===== src/rtl/i2s_dac_tx.sv =====
// I2S transmitter: one-sample holding buffer, BCLK/LRCLK generation, 24-bit MSB-first slots in 32-bit halves.
// Optional I2S_TX_STEREO_EN adds a separate right-channel input; otherwise the left sample is sent on both channels.
module i2s_dac_tx #(
  parameter int BCLK_DIV = 4
) (
  input  logic        clk,
  input  logic        reset,
  input  logic [31:0] sample_in,
  input  logic        sample_valid,
`ifdef I2S_TX_STEREO_EN
  input  logic [31:0] sample_in_r,
`endif
  output logic        sample_ready,
  output logic        bclk,
  output logic        lrclk,
  output logic        sdata,
  output logic        sample_tick,
  output logic        underrun
);

  localparam int DIVW = (BCLK_DIV > 2) ? $clog2(BCLK_DIV) : 1;
  localparam logic [DIVW-1:0] DIV_LAST = DIVW'(BCLK_DIV - 1);

  logic [DIVW-1:0] r_div_cnt;
  logic            r_bclk;
  logic [5:0]      r_bit_cnt;
  logic            r_lrclk;
  logic            r_sdata;
  logic            r_full;
  logic [23:0]     r_hold_l;
  logic [23:0]     r_frame_l;
  logic            r_tick;
  logic            r_underrun;

  logic            w_div_end;
  logic            w_fall;
  logic            w_load;
  logic            w_accept;
  logic [5:0]      w_bit_nxt;
  logic            w_slot_bit;
  logic [23:0]     w_in_r;
  logic [23:0]     w_frame_r;
  logic            w_unused_hi;

`ifdef I2S_TX_STEREO_EN
  logic [23:0]     r_hold_r;
  logic [23:0]     r_frame_r;

  assign w_in_r      = sample_in_r[23:0];
  assign w_frame_r   = r_frame_r;
  assign w_unused_hi = ^{sample_in[31:24], sample_in_r[31:24]};
`else
  assign w_in_r      = sample_in[23:0];
  assign w_frame_r   = r_frame_l;
  assign w_unused_hi = ^sample_in[31:24];
`endif

  assign w_div_end  = (r_div_cnt == DIV_LAST);
  assign w_fall     = w_div_end & r_bclk;
  assign w_bit_nxt  = r_bit_cnt + 6'd1;
  assign w_load     = w_fall & (r_bit_cnt == 6'd63);
  assign w_accept   = sample_valid & ~r_full;

  assign sample_ready = ~r_full;
  assign bclk         = r_bclk;
  assign lrclk        = r_lrclk;
  assign sdata        = r_sdata;
  assign sample_tick  = r_tick;
  assign underrun     = r_underrun;

  // Slots 0 and 32 stay zero, giving the one-bit delay after each lrclk edge.
  always_comb begin
    w_slot_bit = 1'b0;
    if ((w_bit_nxt >= 6'd1) && (w_bit_nxt <= 6'd24)) begin
      w_slot_bit = r_frame_l[5'(6'd24 - w_bit_nxt)];
    end else if ((w_bit_nxt >= 6'd33) && (w_bit_nxt <= 6'd56)) begin
      w_slot_bit = w_frame_r[5'(6'd56 - w_bit_nxt)];
    end
  end

  always_ff @(posedge clk or negedge reset) begin
    if (!reset) begin
      r_div_cnt <= '0;
      r_bclk    <= 1'b0;
      r_bit_cnt <= '1;
      r_lrclk   <= 1'b1;
      r_sdata   <= 1'b0;
    end else begin
      r_div_cnt <= w_div_end ? '0 : r_div_cnt + 1'b1;
      if (w_div_end) begin
        r_bclk <= ~r_bclk;
      end
      if (w_fall) begin
        r_bit_cnt <= w_bit_nxt;
        r_lrclk   <= w_bit_nxt[5];
        r_sdata   <= w_slot_bit;
      end
    end
  end

  // An accept coinciding with a load on an empty buffer goes straight into the frame register.
  always_ff @(posedge clk or negedge reset) begin
    if (!reset) begin
      r_full     <= 1'b0;
      r_hold_l   <= '0;
      r_frame_l  <= '0;
      r_tick     <= 1'b0;
      r_underrun <= 1'b0;
`ifdef I2S_TX_STEREO_EN
      r_hold_r   <= '0;
      r_frame_r  <= '0;
`endif
    end else begin
      r_tick     <= w_load;
      r_underrun <= w_load & ~r_full & ~w_accept;
      if (w_load) begin
        if (r_full) begin
          r_frame_l <= r_hold_l;
`ifdef I2S_TX_STEREO_EN
          r_frame_r <= r_hold_r;
`endif
          r_full    <= 1'b0;
        end else if (w_accept) begin
          r_frame_l <= sample_in[23:0];
`ifdef I2S_TX_STEREO_EN
          r_frame_r <= w_in_r;
`endif
        end
      end else if (w_accept) begin
        r_hold_l <= sample_in[23:0];
`ifdef I2S_TX_STEREO_EN
        r_hold_r <= w_in_r;
`endif
        r_full   <= 1'b1;
      end
    end
  end

endmodule


===== config.mk =====
export PLATFORM = ihp-sg13g2
export DESIGN_NAME = i2s_dac_tx
export DESIGN_NICKNAME = d
export VERILOG_FILES = /design/src/rtl/i2s_dac_tx.sv
export SDC_FILE = /design/constraint.sdc
export NUM_CORES = 1
export LEC_CHECK = 0
export ABC_AREA = 1
export BUFFER_PORTS_ARGS = -buffer_cell sg13g2_buf_2
export CORE_ASPECT_RATIO = 1.75
export CORE_UTILIZATION = 50
export DETAILED_ROUTE_END_ITERATION = 10
export PLACE_DENSITY = 0.71
export SLEW_MARGIN = 15
export SYNTH_ARGS = -nofsm -noshare
export SYNTH_HDL_FRONTEND = slang
export SYNTH_SLANG_ARGS = --single-unit

===== constraint.sdc =====
create_clock -name clk -period 1.7 [get_ports clk]
set_clock_uncertainty 0.2 [all_clocks]
set_input_delay 0.255 -clock clk [delete_from_list [all_inputs] [get_ports clk]]
set_output_delay 0.255 -clock clk [all_outputs]
set_load 0.02 [all_outputs]

==> impl_metrics.py, run 1 <==
metrics = {
    "worst_setup_path": {
        "cp-end-kind": "flip-flop",
        "cp_common_cell": "nand2_2",
        "cp.arrival_ns": 1.57,
        "cp.required_ns": 1.70,
        "path_delay_family": "simple AND/OR/NAND/NOR gates",
        "critPathLaunchType": "flip-flop",
        "cp_num_buf_inv": 3,
        "slowest_stage": "dfrbpq_1",
        "slowest_delay_ns": 0.21,
        "cp_cell_sequence": "nand2_2 > nor2b_2 > nand2_2 > nor2_2 > nand3_1 > nor2_2 > inv_1 > nand2_2 > buf_8 > buf_4 > nand2_1 > o21ai_1",
        "cp_max_fo": 8,
        "worstSetupPathType": "reg -> reg",
    },
    "cells_and_area": {
        "final_common_cell": "nand2_1",
        "layout-drive-gt1-share_pct": 14.8,
        "syn_to_final_growth_pct": 24.2,
        "antennaDiodeCount": 0,
        "num-nets-final": 473,
        "n_fill_cell": 496,
        "final_cell_mix": "nand2_1 (65), dfrbpq_1 (61), o21ai_1 (50), inv_1 (42), buf_1 (39)",
    },
    "power_and_ir_drop": {
        "seq_power_share_pct": 61.6,
        "combPwrFrac_pct": 4.7,
        "max-vdd-ir-drop_mv": 6.71,
        "intPower_mw": 2.80,
        "powerDensity_nw_per_um2": 501,
        "pwr-share-clk_pct": 33.7,
        "netSwitchingPower_mw": 0.483,
        "p_sw_share_pct": 14.7,
        "p_leak_nw": 277,
        "power_mw": 3.28,
    },
    "logic_synthesis": {
        "syn_area_per_cell_um2": 15.9,
        "synthSimpleGateAreaFrac_pct": 18.6,
        "synth_top_area_share_pct": 56.8,
        "yosysWarningCount": 1,
        "syn_nets": 367,
        "synth_xor_area_share_pct": 1.93,
        "synth_top_cell_by_area": "dfrbpq_1",
        "muxShareOfSynthArea_pct": 0,
        "synth_compound_area_share_pct": 14.1,
        "ys_ff_latch": 61,
        "syn-cell-area_um2": 5270,
        "synth_comb_area_leader": "simple AND/OR/NAND/NOR gates",
        "netlist_instances": 332,
        "ys_seq_area_share_pct": 56.8,
        "yosys-top-cells-area": "dfrbpq_1 (57%), nand2_1 (9.1%), o21ai_1 (8.6%)",
        "netlist-cell-type-count": 19,
    },
    "clock_tree": {
        "cts_sinks": 61,
        "cts_tree": "done",
        "cts.reportedPaths.clkPinSlew_ns": 0.03,
        "htree_levels": 4,
        "cts_buffer_depth": 2,
        "cts_buffers": 17,
        "clock-root-buffer": "buf_4",
        "clock_latency_ns": 0.33,
    },
    "route": {
        "firstDrtPassIters": 4,
        "first_iter_violations": 127,
        "wl_metal4_um": 404,
        "wirelength_mm": 8.81,
        "vias": 2431,
        "via_per_inst": 5.54,
        "wl_metal3_mm": 3.20,
        "drt-metal2-wl_mm": 5.21,
        "wire_per_inst_um": 20.1,
        "ant_nets": 0,
        "drcViolationCount": 0,
    },
    "outcome": {
        "status": "complete, but fails checks",
        "violations": "fanout limit",
    },
    "die": {
        "fp.dieH_um": 171,
        "rows": 35,
        "ioPinCount": 41,
        "dieArea_um2": 19200,
        "nWellTaps": 0,
        "core_area_um2": 10200,
        "die_w_um": 113,
        "initial_core_util_pct": 51.5,
    },
    "sta": {
        "tightest_slew_ns": 0.224,
        "finalCritPeriodShare_pct": 92.7,
        "hold_viol_final": 0,
        "slew_violations": 0,
        "slew_headroom_pct": 91.1,
        "drv_fanout": 1,
        "rsz0062_at_grt": "false",
        "setup_tns_ns": 0,
        "fmax_mhz": 635,
        "setup_viol": 0,
        "fin_crit_ns": 1.58,
    },
    "global_routing": {
        "grt.overflow.total": 0,
        "grt_max_degree": 17,
        "grt_util_all_layers_pct": 6.87,
        "antenna_found_initial": 0,
        "grt_pass1_wl_mm": 14.5,
        "grt_pass1_vias": 2461,
    },
    "placement": {
        "hpwl_mm": 6.43,
        "numPortBuffers": 32,
        "place.gp.congestion": 0.471,
    },
    "min_path": {
        "hold_path_class": "reg -> reg",
    },
    "job": {
        "cap_violations": 0,
    },
}
per-stage QoR:
stage | utilization (%) | cell area, um^2 | cells | setup slack, ns | hold WS (ns)
global route | 64.0 | 6540 | 439 | 0.0100 | 0.102
floorplan | - | 5270 | 332 | 0.284 | 0.0478
global placement | 55.7 | 5690 | 392 | 0.145 | 0.0577
finish | 64.0 | 6540 | 439 | 0.124 | 0.0818
detailed placement | 55.7 | 5690 | 392 | 0.0955 | 0.0606
CTS | 63.8 | 6520 | 438 | 0.0837 | 0.0713
worst paths after layout:
kind | from | to | slack [ns] | cells after the start
max reg2reg | r_div_cnt[0] | r_hold_l[18] | 0.12 | 12
max in group asynchronous | reset | r_bit_cnt[3] | 0.55 | 4
min | r_div_cnt[1] | r_div_cnt[1] | 0.08 | 1
max | r_div_cnt[0] | r_hold_l[18] | 0.12 | 12
min reg2reg | r_div_cnt[1] | r_div_cnt[1] | 0.08 | 1
min in group asynchronous | reset | r_hold_l[2] | 0.30 | 2
kinds of logic (layout without fill, tap and decap cells):
| kind of cell | Yosys count | in the layout |
|---|---|---|
| buffers and inverters | 57 | 164 |
| and+or+nand+nor | 125 | 125 |
| AOI/OAI and AO/OA | 82 | 82 |
| xor gates and xnor gates | 7 | 7 |
| DFF | 61 | 61 |
metal layers:
metal	part of all wire [%]	global-route usage, %	up-vias
Metal3	36	9.11	66
Metal1	-	-	1328
Metal2	59	19.5	1037
Metal5	0	0	-
Metal4	4.6	0.0739	0
cell usage after synthesis:
library cell	count
buf_1	8
xor2_1	1
o21ai_1	50
inv_1	39
nor2_1	28
buf_8	6
nand2b_1	7
nor3_1	1
nor2b_1	2
buf_4	1
nand3_1	14
nor2b_2	1
a21oi_1	32
nand2_2	3
nand2_1	66
buf_2	3
dfrbpq_1	61
xnor2_1	6
nor2_2	3
layout make-up:
| type | count | area (um^2) | share of cell area, % |
|---|---|---|---|
| Sequential cell | 61 | 2990 | 45.7 |
| Multi-Input combinational cell | 214 | 1830 | 27.9 |
| Timing Repair Buffer | 105 | 1100 | 16.9 |
| Clock buffer | 17 | 392 | 5.99 |
| Inverter | 39 | 212 | 3.25 |
| Clock inverter | 3 | 16.3 | 0.250 |
power by group through the flow:
stage	clock, mW	sequential, mW	combinational, mW
floorplan	0	2.03	0.0599
global placement	0	2.03	0.114
detailed placement	0	2.04	0.118
CTS	1.13	2.02	0.154
global route	1.18	2.02	0.173
finish	1.11	2.02	0.155
what timing repair did:
| action | CTS | global route |
|---|---|---|
| hold buffers | 26 | 0 |
| endpoints found under the hold margin | 45 | 0 |
| setup buffers | 0 | 1 |
| endpoints found under the setup margin | 0 | 9 |
| gates resized for setup | 0 | 2 |
state kept, by name, summed over array words and instances (netlist names):
name,cells
bclk,1
sample_tick,1
r_frame_l,24
r_full,1
r_bit_cnt,6
r_div_cnt,2
r_hold_l,24
underrun,1
sdata,1
(Power assumes the default switching activity.)
==> run 2: changes to the inputs <==
BUFFER_PORTS_ARGS = -buffer_cell sg13g2_buf_1   (was -buffer_cell sg13g2_buf_2)
==> run 2 against run 1 <==
  * The run still ends with fanout limit unresolved
  * Worst setup slack lost 0.0083 ns
  * Highest routed layer is now Metal5
  * Die area unchanged
  * Register-to-register slack about the same
  * Core utilization decreased by 0.73 points
  * Largest power group unchanged
  * Largest cell class unchanged
==> impl_metrics.py, run 2 (synthesis results as in run 1) <==
metrics = {
    "outcome": {
        "status": "complete, but fails checks",
        "violations": "fanout limit",
    },
    "worst_setup_path": {
        "cp.required_ns": 1.71,
        "cp.arrival_ns": 1.59,
        "cp_cell_sequence": "nand2_2 > nor2b_2 > nand2_2 > nor2_2 > nand3_1 > nor2_2 > inv_1 > nand2_2 > buf_2 > buf_1 > o21ai_1",
        "worstSetupPathType": "reg -> reg",
        "slowest_delay_ns": 0.20,
        "critPathLaunchType": "flip-flop",
        "cp_max_fo": 7,
        "reg2reg_depth": 11,
        "cp-end-kind": "flip-flop",
        "slowest_stage": "dfrbpq_1",
        "cp_common_cell": "nand2_2",
    },
    "sta": {
        "hold_viol_final": 0,
        "finalCritPeriodShare_pct": 93.2,
        "drv_fanout": 1,
        "fin_crit_ns": 1.58,
        "worst_hold_slack_ns": 0.0587,
        "setup_ws_ns": 0.116,
        "fmax_mhz": 631,
        "slew_violations": 0,
        "slew_headroom_pct": 90.7,
        "tightest_slew_ns": 0.233,
        "setup_tns_ns": 0,
        "setup_viol": 0,
        "rsz0062_at_grt": "true",
    },
    "clock_tree": {
        "clock-root-buffer": "buf_4",
        "cts_buffer_depth": 2,
        "htree_levels": 4,
        "clock_latency_ns": 0.33,
        "cts_tree": "done",
        "cts_sinks": 61,
        "cts_buffers": 17,
        "cts.reportedPaths.clkPinSlew_ns": 0.03,
    },
    "route": {
        "wirelength_mm": 8.44,
        "via_per_inst": 5.51,
        "drcViolationCount": 0,
        "wire_per_inst_um": 19.3,
        "firstDrtPassIters": 4,
        "ant_nets": 0,
        "first_iter_violations": 105,
        "vias": 2409,
    },
    "global_routing": {
        "grt_util_all_layers_pct": 6.65,
        "antenna_found_initial": 0,
        "grt_pass1_wl_mm": 14.1,
        "grt.overflow.total": 0,
        "grt_pass1_vias": 2470,
        "grt_max_degree": 17,
    },
    "cells_and_area": {
        "n_fill_cell": 523,
        "final_cell_mix": "nand2_1 (65), buf_1 (65), dfrbpq_1 (60), o21ai_1 (50), inv_1 (42)",
        "fin_cells": 437,
        "syn_to_final_growth_pct": 22.8,
        "top_regs": "r_frame_l: 24 flops, r_hold_l: 24 flops, r_bit_cnt: 6 flops",
        "antennaDiodeCount": 0,
        "num-nets-final": 471,
        "fin_util_pct": 63.2,
        "fin_area_um2": 6470,
        "layout-drive-gt1-share_pct": 8.92,
    },
    "placement": {
        "postPlaceCellArea_um2": 5610,
        "numPortBuffers": 32,
        "post-place-ws_ns": 0.0360,
        "place.gp.congestion": 0.473,
        "hpwl_mm": 6.30,
        "placedCellCount": 388,
    },
    "power_and_ir_drop": {
        "power_mw": 3.26,
        "max-vdd-ir-drop_mv": 6.11,
        "p_leak_nw": 277,
        "powerDensity_nw_per_um2": 505,
    },
    "die": {
        "fp.dieH_um": 171,
        "core_area_um2": 10200,
        "initial_core_util_pct": 51.5,
        "dieArea_um2": 19200,
        "rows": 35,
        "die_w_um": 113,
        "ioPinCount": 41,
        "nWellTaps": 0,
    },
    "min_path": {
        "hold_depth": 1,
        "hold_path_class": "reg -> reg",
    },
    "job": {
        "cap_violations": 0,
    },
}
==> run 2: changes by cell type in the layout (fill, tap and decap cells not counted) <==
| cell | before | now |
|---|---|---|
| dlygate4sd3_1 | 26 | 25 |
| buf_4 | 2 | 4 |
| dfrbpq_1 | 61 | 60 |
| buf_8 | 18 | 17 |
| buf_1 | 39 | 65 |
| dfrbpq_2 | 0 | 1 |
| buf_2 | 37 | 9 |
==> run 2: final timing paths <==
path,slack (ns),start,end
max in group asynchronous,0.79,reset,r_frame_l[20]
worst min register to register,0.06,r_div_cnt[0],r_div_cnt[0]
min in group asynchronous,0.07,reset,r_hold_l[0]
worst max-delay path,0.12,r_div_cnt[1],r_hold_l[20]
worst min-delay path,0.06,r_div_cnt[0],r_div_cnt[0]
worst max register to register,0.12,r_div_cnt[1],r_hold_l[20]
==> run 2: area by class of cell <==
cell class                      instances  area, um^2  area share [%]
Clock buffer                           17         392            6.06
Clock inverter                          3        16.3           0.253
Inverter                               39         212            3.28
Multi-Input combinational cell        214        1830            28.3
Sequential cell                        61        2990            46.2
Timing Repair Buffer                  103        1030            15.9
==> run 2: critical path, delay by kind of cell, from the launching register on <==
kind | cells | cell delay (ns)
buf+inv | 3 | 0.32
compound gates | 1 | 0.07
simple gates | 7 | 0.67
flops | 1 | 0.20
==> run 2: repair_timing <==
action,4_1_cts,5_1_grt
endpoints found under the setup margin,0,35
resized for setup,0,5
endpoints found under the hold margin,44,0
hold buffers,25,0
setup buffers,0,4
==> run 2: metal layers <==
metal | vias to the layer above | routed length [um] | track usage [%]
Metal4 | 2 | 97 | 0
Metal5 | - | 6 | 0
Metal2 | 1055 | 5050 | 18.0
Metal3 | 32 | 3290 | 9.51
Metal1 | 1320 | - | -
==> run 2: report_power, final <==
group / switching, mW / total, mW / internal, mW
Sequential: 0.0209 / 2.02 / 2.00
Clock: 0.384 / 1.10 / 0.712
Combinational: 0.0687 / 0.147 / 0.0779
Total: 0.474 / 3.26 / 2.79
==> run 3: changes to the inputs <==
CORE_ASPECT_RATIO = not set   (was 1.75)
CORE_UTILIZATION = 35   (was 50)
PLACE_DENSITY = 0.52   (was 0.71)
==> run 3 against run 2 <==
  * The run still ends with fanout limit unresolved
  * Flip-flop and latch count unchanged
  * Sequential power about the same
  * Clock-buffer cell count unchanged
  * Core utilization decreased by 19 points
  * Fmax increased by 3.2%
  * Critical path depth increased by 1
  * Sequential share of layout area decreased by 0.14 points
  * Combinational power about the same
  * Non-clock buffer count increased by 2
  * Register-to-register slack improved by 0.05 ns
  * Critical endpoint is now r_hold_l[5]
  * Largest power group unchanged
==> impl_metrics.py, run 3 (synthesis results as in run 1) <==
metrics = {
    "outcome": {
        "status": "complete, but fails checks",
        "violations": "fanout limit",
    },
    "global_routing": {
        "grt_util_all_layers_pct": 5.25,
        "grtUsagemetal4_pct": 0,
        "grt.busiest_layer": "Metal2",
        "grtUsagemetal3_pct": 8.57,
        "grt_max_degree": 17,
        "globalRoutemetal2Util_pct": 12.9,
        "grt.overflow.total": 0,
        "grt_pass1_wl_mm": 14.5,
        "grt_pass1_vias": 2531,
        "antenna_found_initial": 0,
    },
    "cells_and_area": {
        "fin_util_pct": 44.0,
        "final_cell_mix": "buf_1 (69), nand2_1 (66), dfrbpq_1 (61), o21ai_1 (50), inv_1 (42)",
        "syn_to_final_growth_pct": 23.1,
        "antennaDiodeCount": 0,
        "seqCellArea_um2": 2990,
        "fin_area_um2": 6480,
        "num-nets-final": 473,
        "layout-drive-gt1-share_pct": 7.74,
        "top_regs": "r_frame_l: 24 flops, r_hold_l: 24 flops, r_bit_cnt: 6 flops",
        "multiInputGateArea_um2": 1820,
        "n_fill_cell": 931,
        "final_common_cell": "buf_1",
    },
    "power_and_ir_drop": {
        "p_leak_nw": 545,
        "powerDensity_nw_per_um2": 506,
        "power_mw": 3.28,
        "max-vdd-ir-drop_mv": 5.72,
    },
    "placement": {
        "numPortBuffers": 32,
        "hpwl_mm": 6.65,
        "postPlaceCellArea_um2": 5640,
        "place.gp.congestion": 0.479,
    },
    "clock_tree": {
        "clock-root-buffer": "buf_4",
        "cts_resized": 0,
        "cts_buffers": 17,
        "cts_tree": "done",
        "htree_levels": 4,
        "cts_buffer_depth": 2,
        "cts_sinks": 61,
        "cts.reportedPaths.clkPinSlew_ns": 0.03,
        "clock_latency_ns": 0.34,
    },
    "sta": {
        "slew_violations": 0,
        "setup_tns_ns": 0,
        "hold_viol_final": 0,
        "drv_fanout": 1,
        "fin_crit_ns": 1.53,
        "fmax_mhz": 652,
        "setup_viol": 0,
        "tightest_slew_ns": 0.251,
        "slew_headroom_pct": 90.0,
        "finalCritPeriodShare_pct": 90.3,
        "rsz0062_at_grt": "false",
    },
    "route": {
        "ant_nets": 0,
        "first_iter_violations": 103,
        "firstDrtPassIters": 4,
        "drcViolationCount": 0,
        "wirelength_mm": 8.77,
        "vias": 2353,
        "wire_per_inst_um": 20.0,
        "via_per_inst": 5.36,
    },
    "worst_setup_path": {
        "cp.required_ns": 1.71,
        "cp_max_fo": 8,
        "cp.arrival_ns": 1.54,
        "critPathLaunchType": "flip-flop",
        "worstSetupPathType": "reg -> reg",
        "cp-end-kind": "flip-flop",
    },
    "die": {
        "initial_core_util_pct": 35.7,
        "ioPinCount": 41,
        "dieArea_um2": 24900,
        "core_area_um2": 14700,
        "nWellTaps": 0,
        "rows": 32,
        "fp.dieH_um": 158,
        "die_w_um": 158,
    },
    "min_path": {
        "hold_path_class": "reg -> reg",
    },
    "job": {
        "cap_violations": 0,
    },
}
[run 3: changes by cell type in the layout (fill, tap and decap cells not counted), sizes merged]
cell	before	now
dlygate4sd3	25	26
buf	95	96
[run 3: path summary, 6_finish.rpt]
kind                           endpoint  depth (start not counted)    startpoint  slack (ns)
max                         r_hold_l[5]                         12  r_div_cnt[0]        0.17
min                        r_div_cnt[1]                          1  r_div_cnt[1]        0.07
max reg2reg                 r_hold_l[5]                         12  r_div_cnt[0]        0.17
min reg2reg                r_div_cnt[1]                          1  r_div_cnt[1]        0.07
max in group asynchronous          bclk                          4         reset        0.52
min in group asynchronous   r_hold_l[0]                          2         reset        0.32
[run 3: worst max-delay path, stage by stage, from the launching register on]
cell,delay [ns]
dfrbpq_1,0.20
nand2_1,0.10
nor2b_2,0.08
nand2_2,0.06
nor2_2,0.07
nand3_1,0.11
nor2_2,0.12
inv_1,0.07
nand2_2,0.07
buf_8,0.10
buf_2,0.12
nand2_1,0.06
o21ai_1,0.04
[run 3: report_power, final]
part | switching [mW] | internal, mW | total (mW)
clock | 0.401 | 0.714 | 1.12
combinational | 0.0678 | 0.0794 | 0.147
sequential | 0.0201 | 2.00 | 2.02
[run 3: through the flow]
stage          hold WS [ns]  instances  setup slack (ns)
2_1_floorplan        0.0478        332             0.284
3_3_place_gp         0.0590        391             0.133
3_5_place_dp         0.0617        391            0.0878
4_1_cts              0.0727        437            0.0709
5_1_grt              0.0842        439            0.0324
6_report             0.0686        439             0.165
[run 3: layout make-up]
cell class / instances / share of cell area, %
flip-flops and latches: 61 / 46.1
multi-input cells: 214 / 28.1
repair buffers: 105 / 16.2
clock buffers: 17 / 6.05
inverters: 39 / 3.27
clock inverters: 3 / 0.252
[run 3: repair_timing]
| item | 4_1_cts | 5_1_grt |
|---|---|---|
| setup buffers | 0 | 2 |
| hold buffers | 26 | 0 |
| setup endpoints to repair | 0 | 20 |
| endpoints found under the hold margin | 48 | 0 |
[run 3: routing by layer]
layer / wire, um / vias up / part of all wire [%]
Metal3: 4040 / 18 / 46
Metal4: 111 / 0 / 1.3
Metal5: 0 / - / 0
Metal1: - / 1325 / -
Metal2: 4620 / 1010 / 53
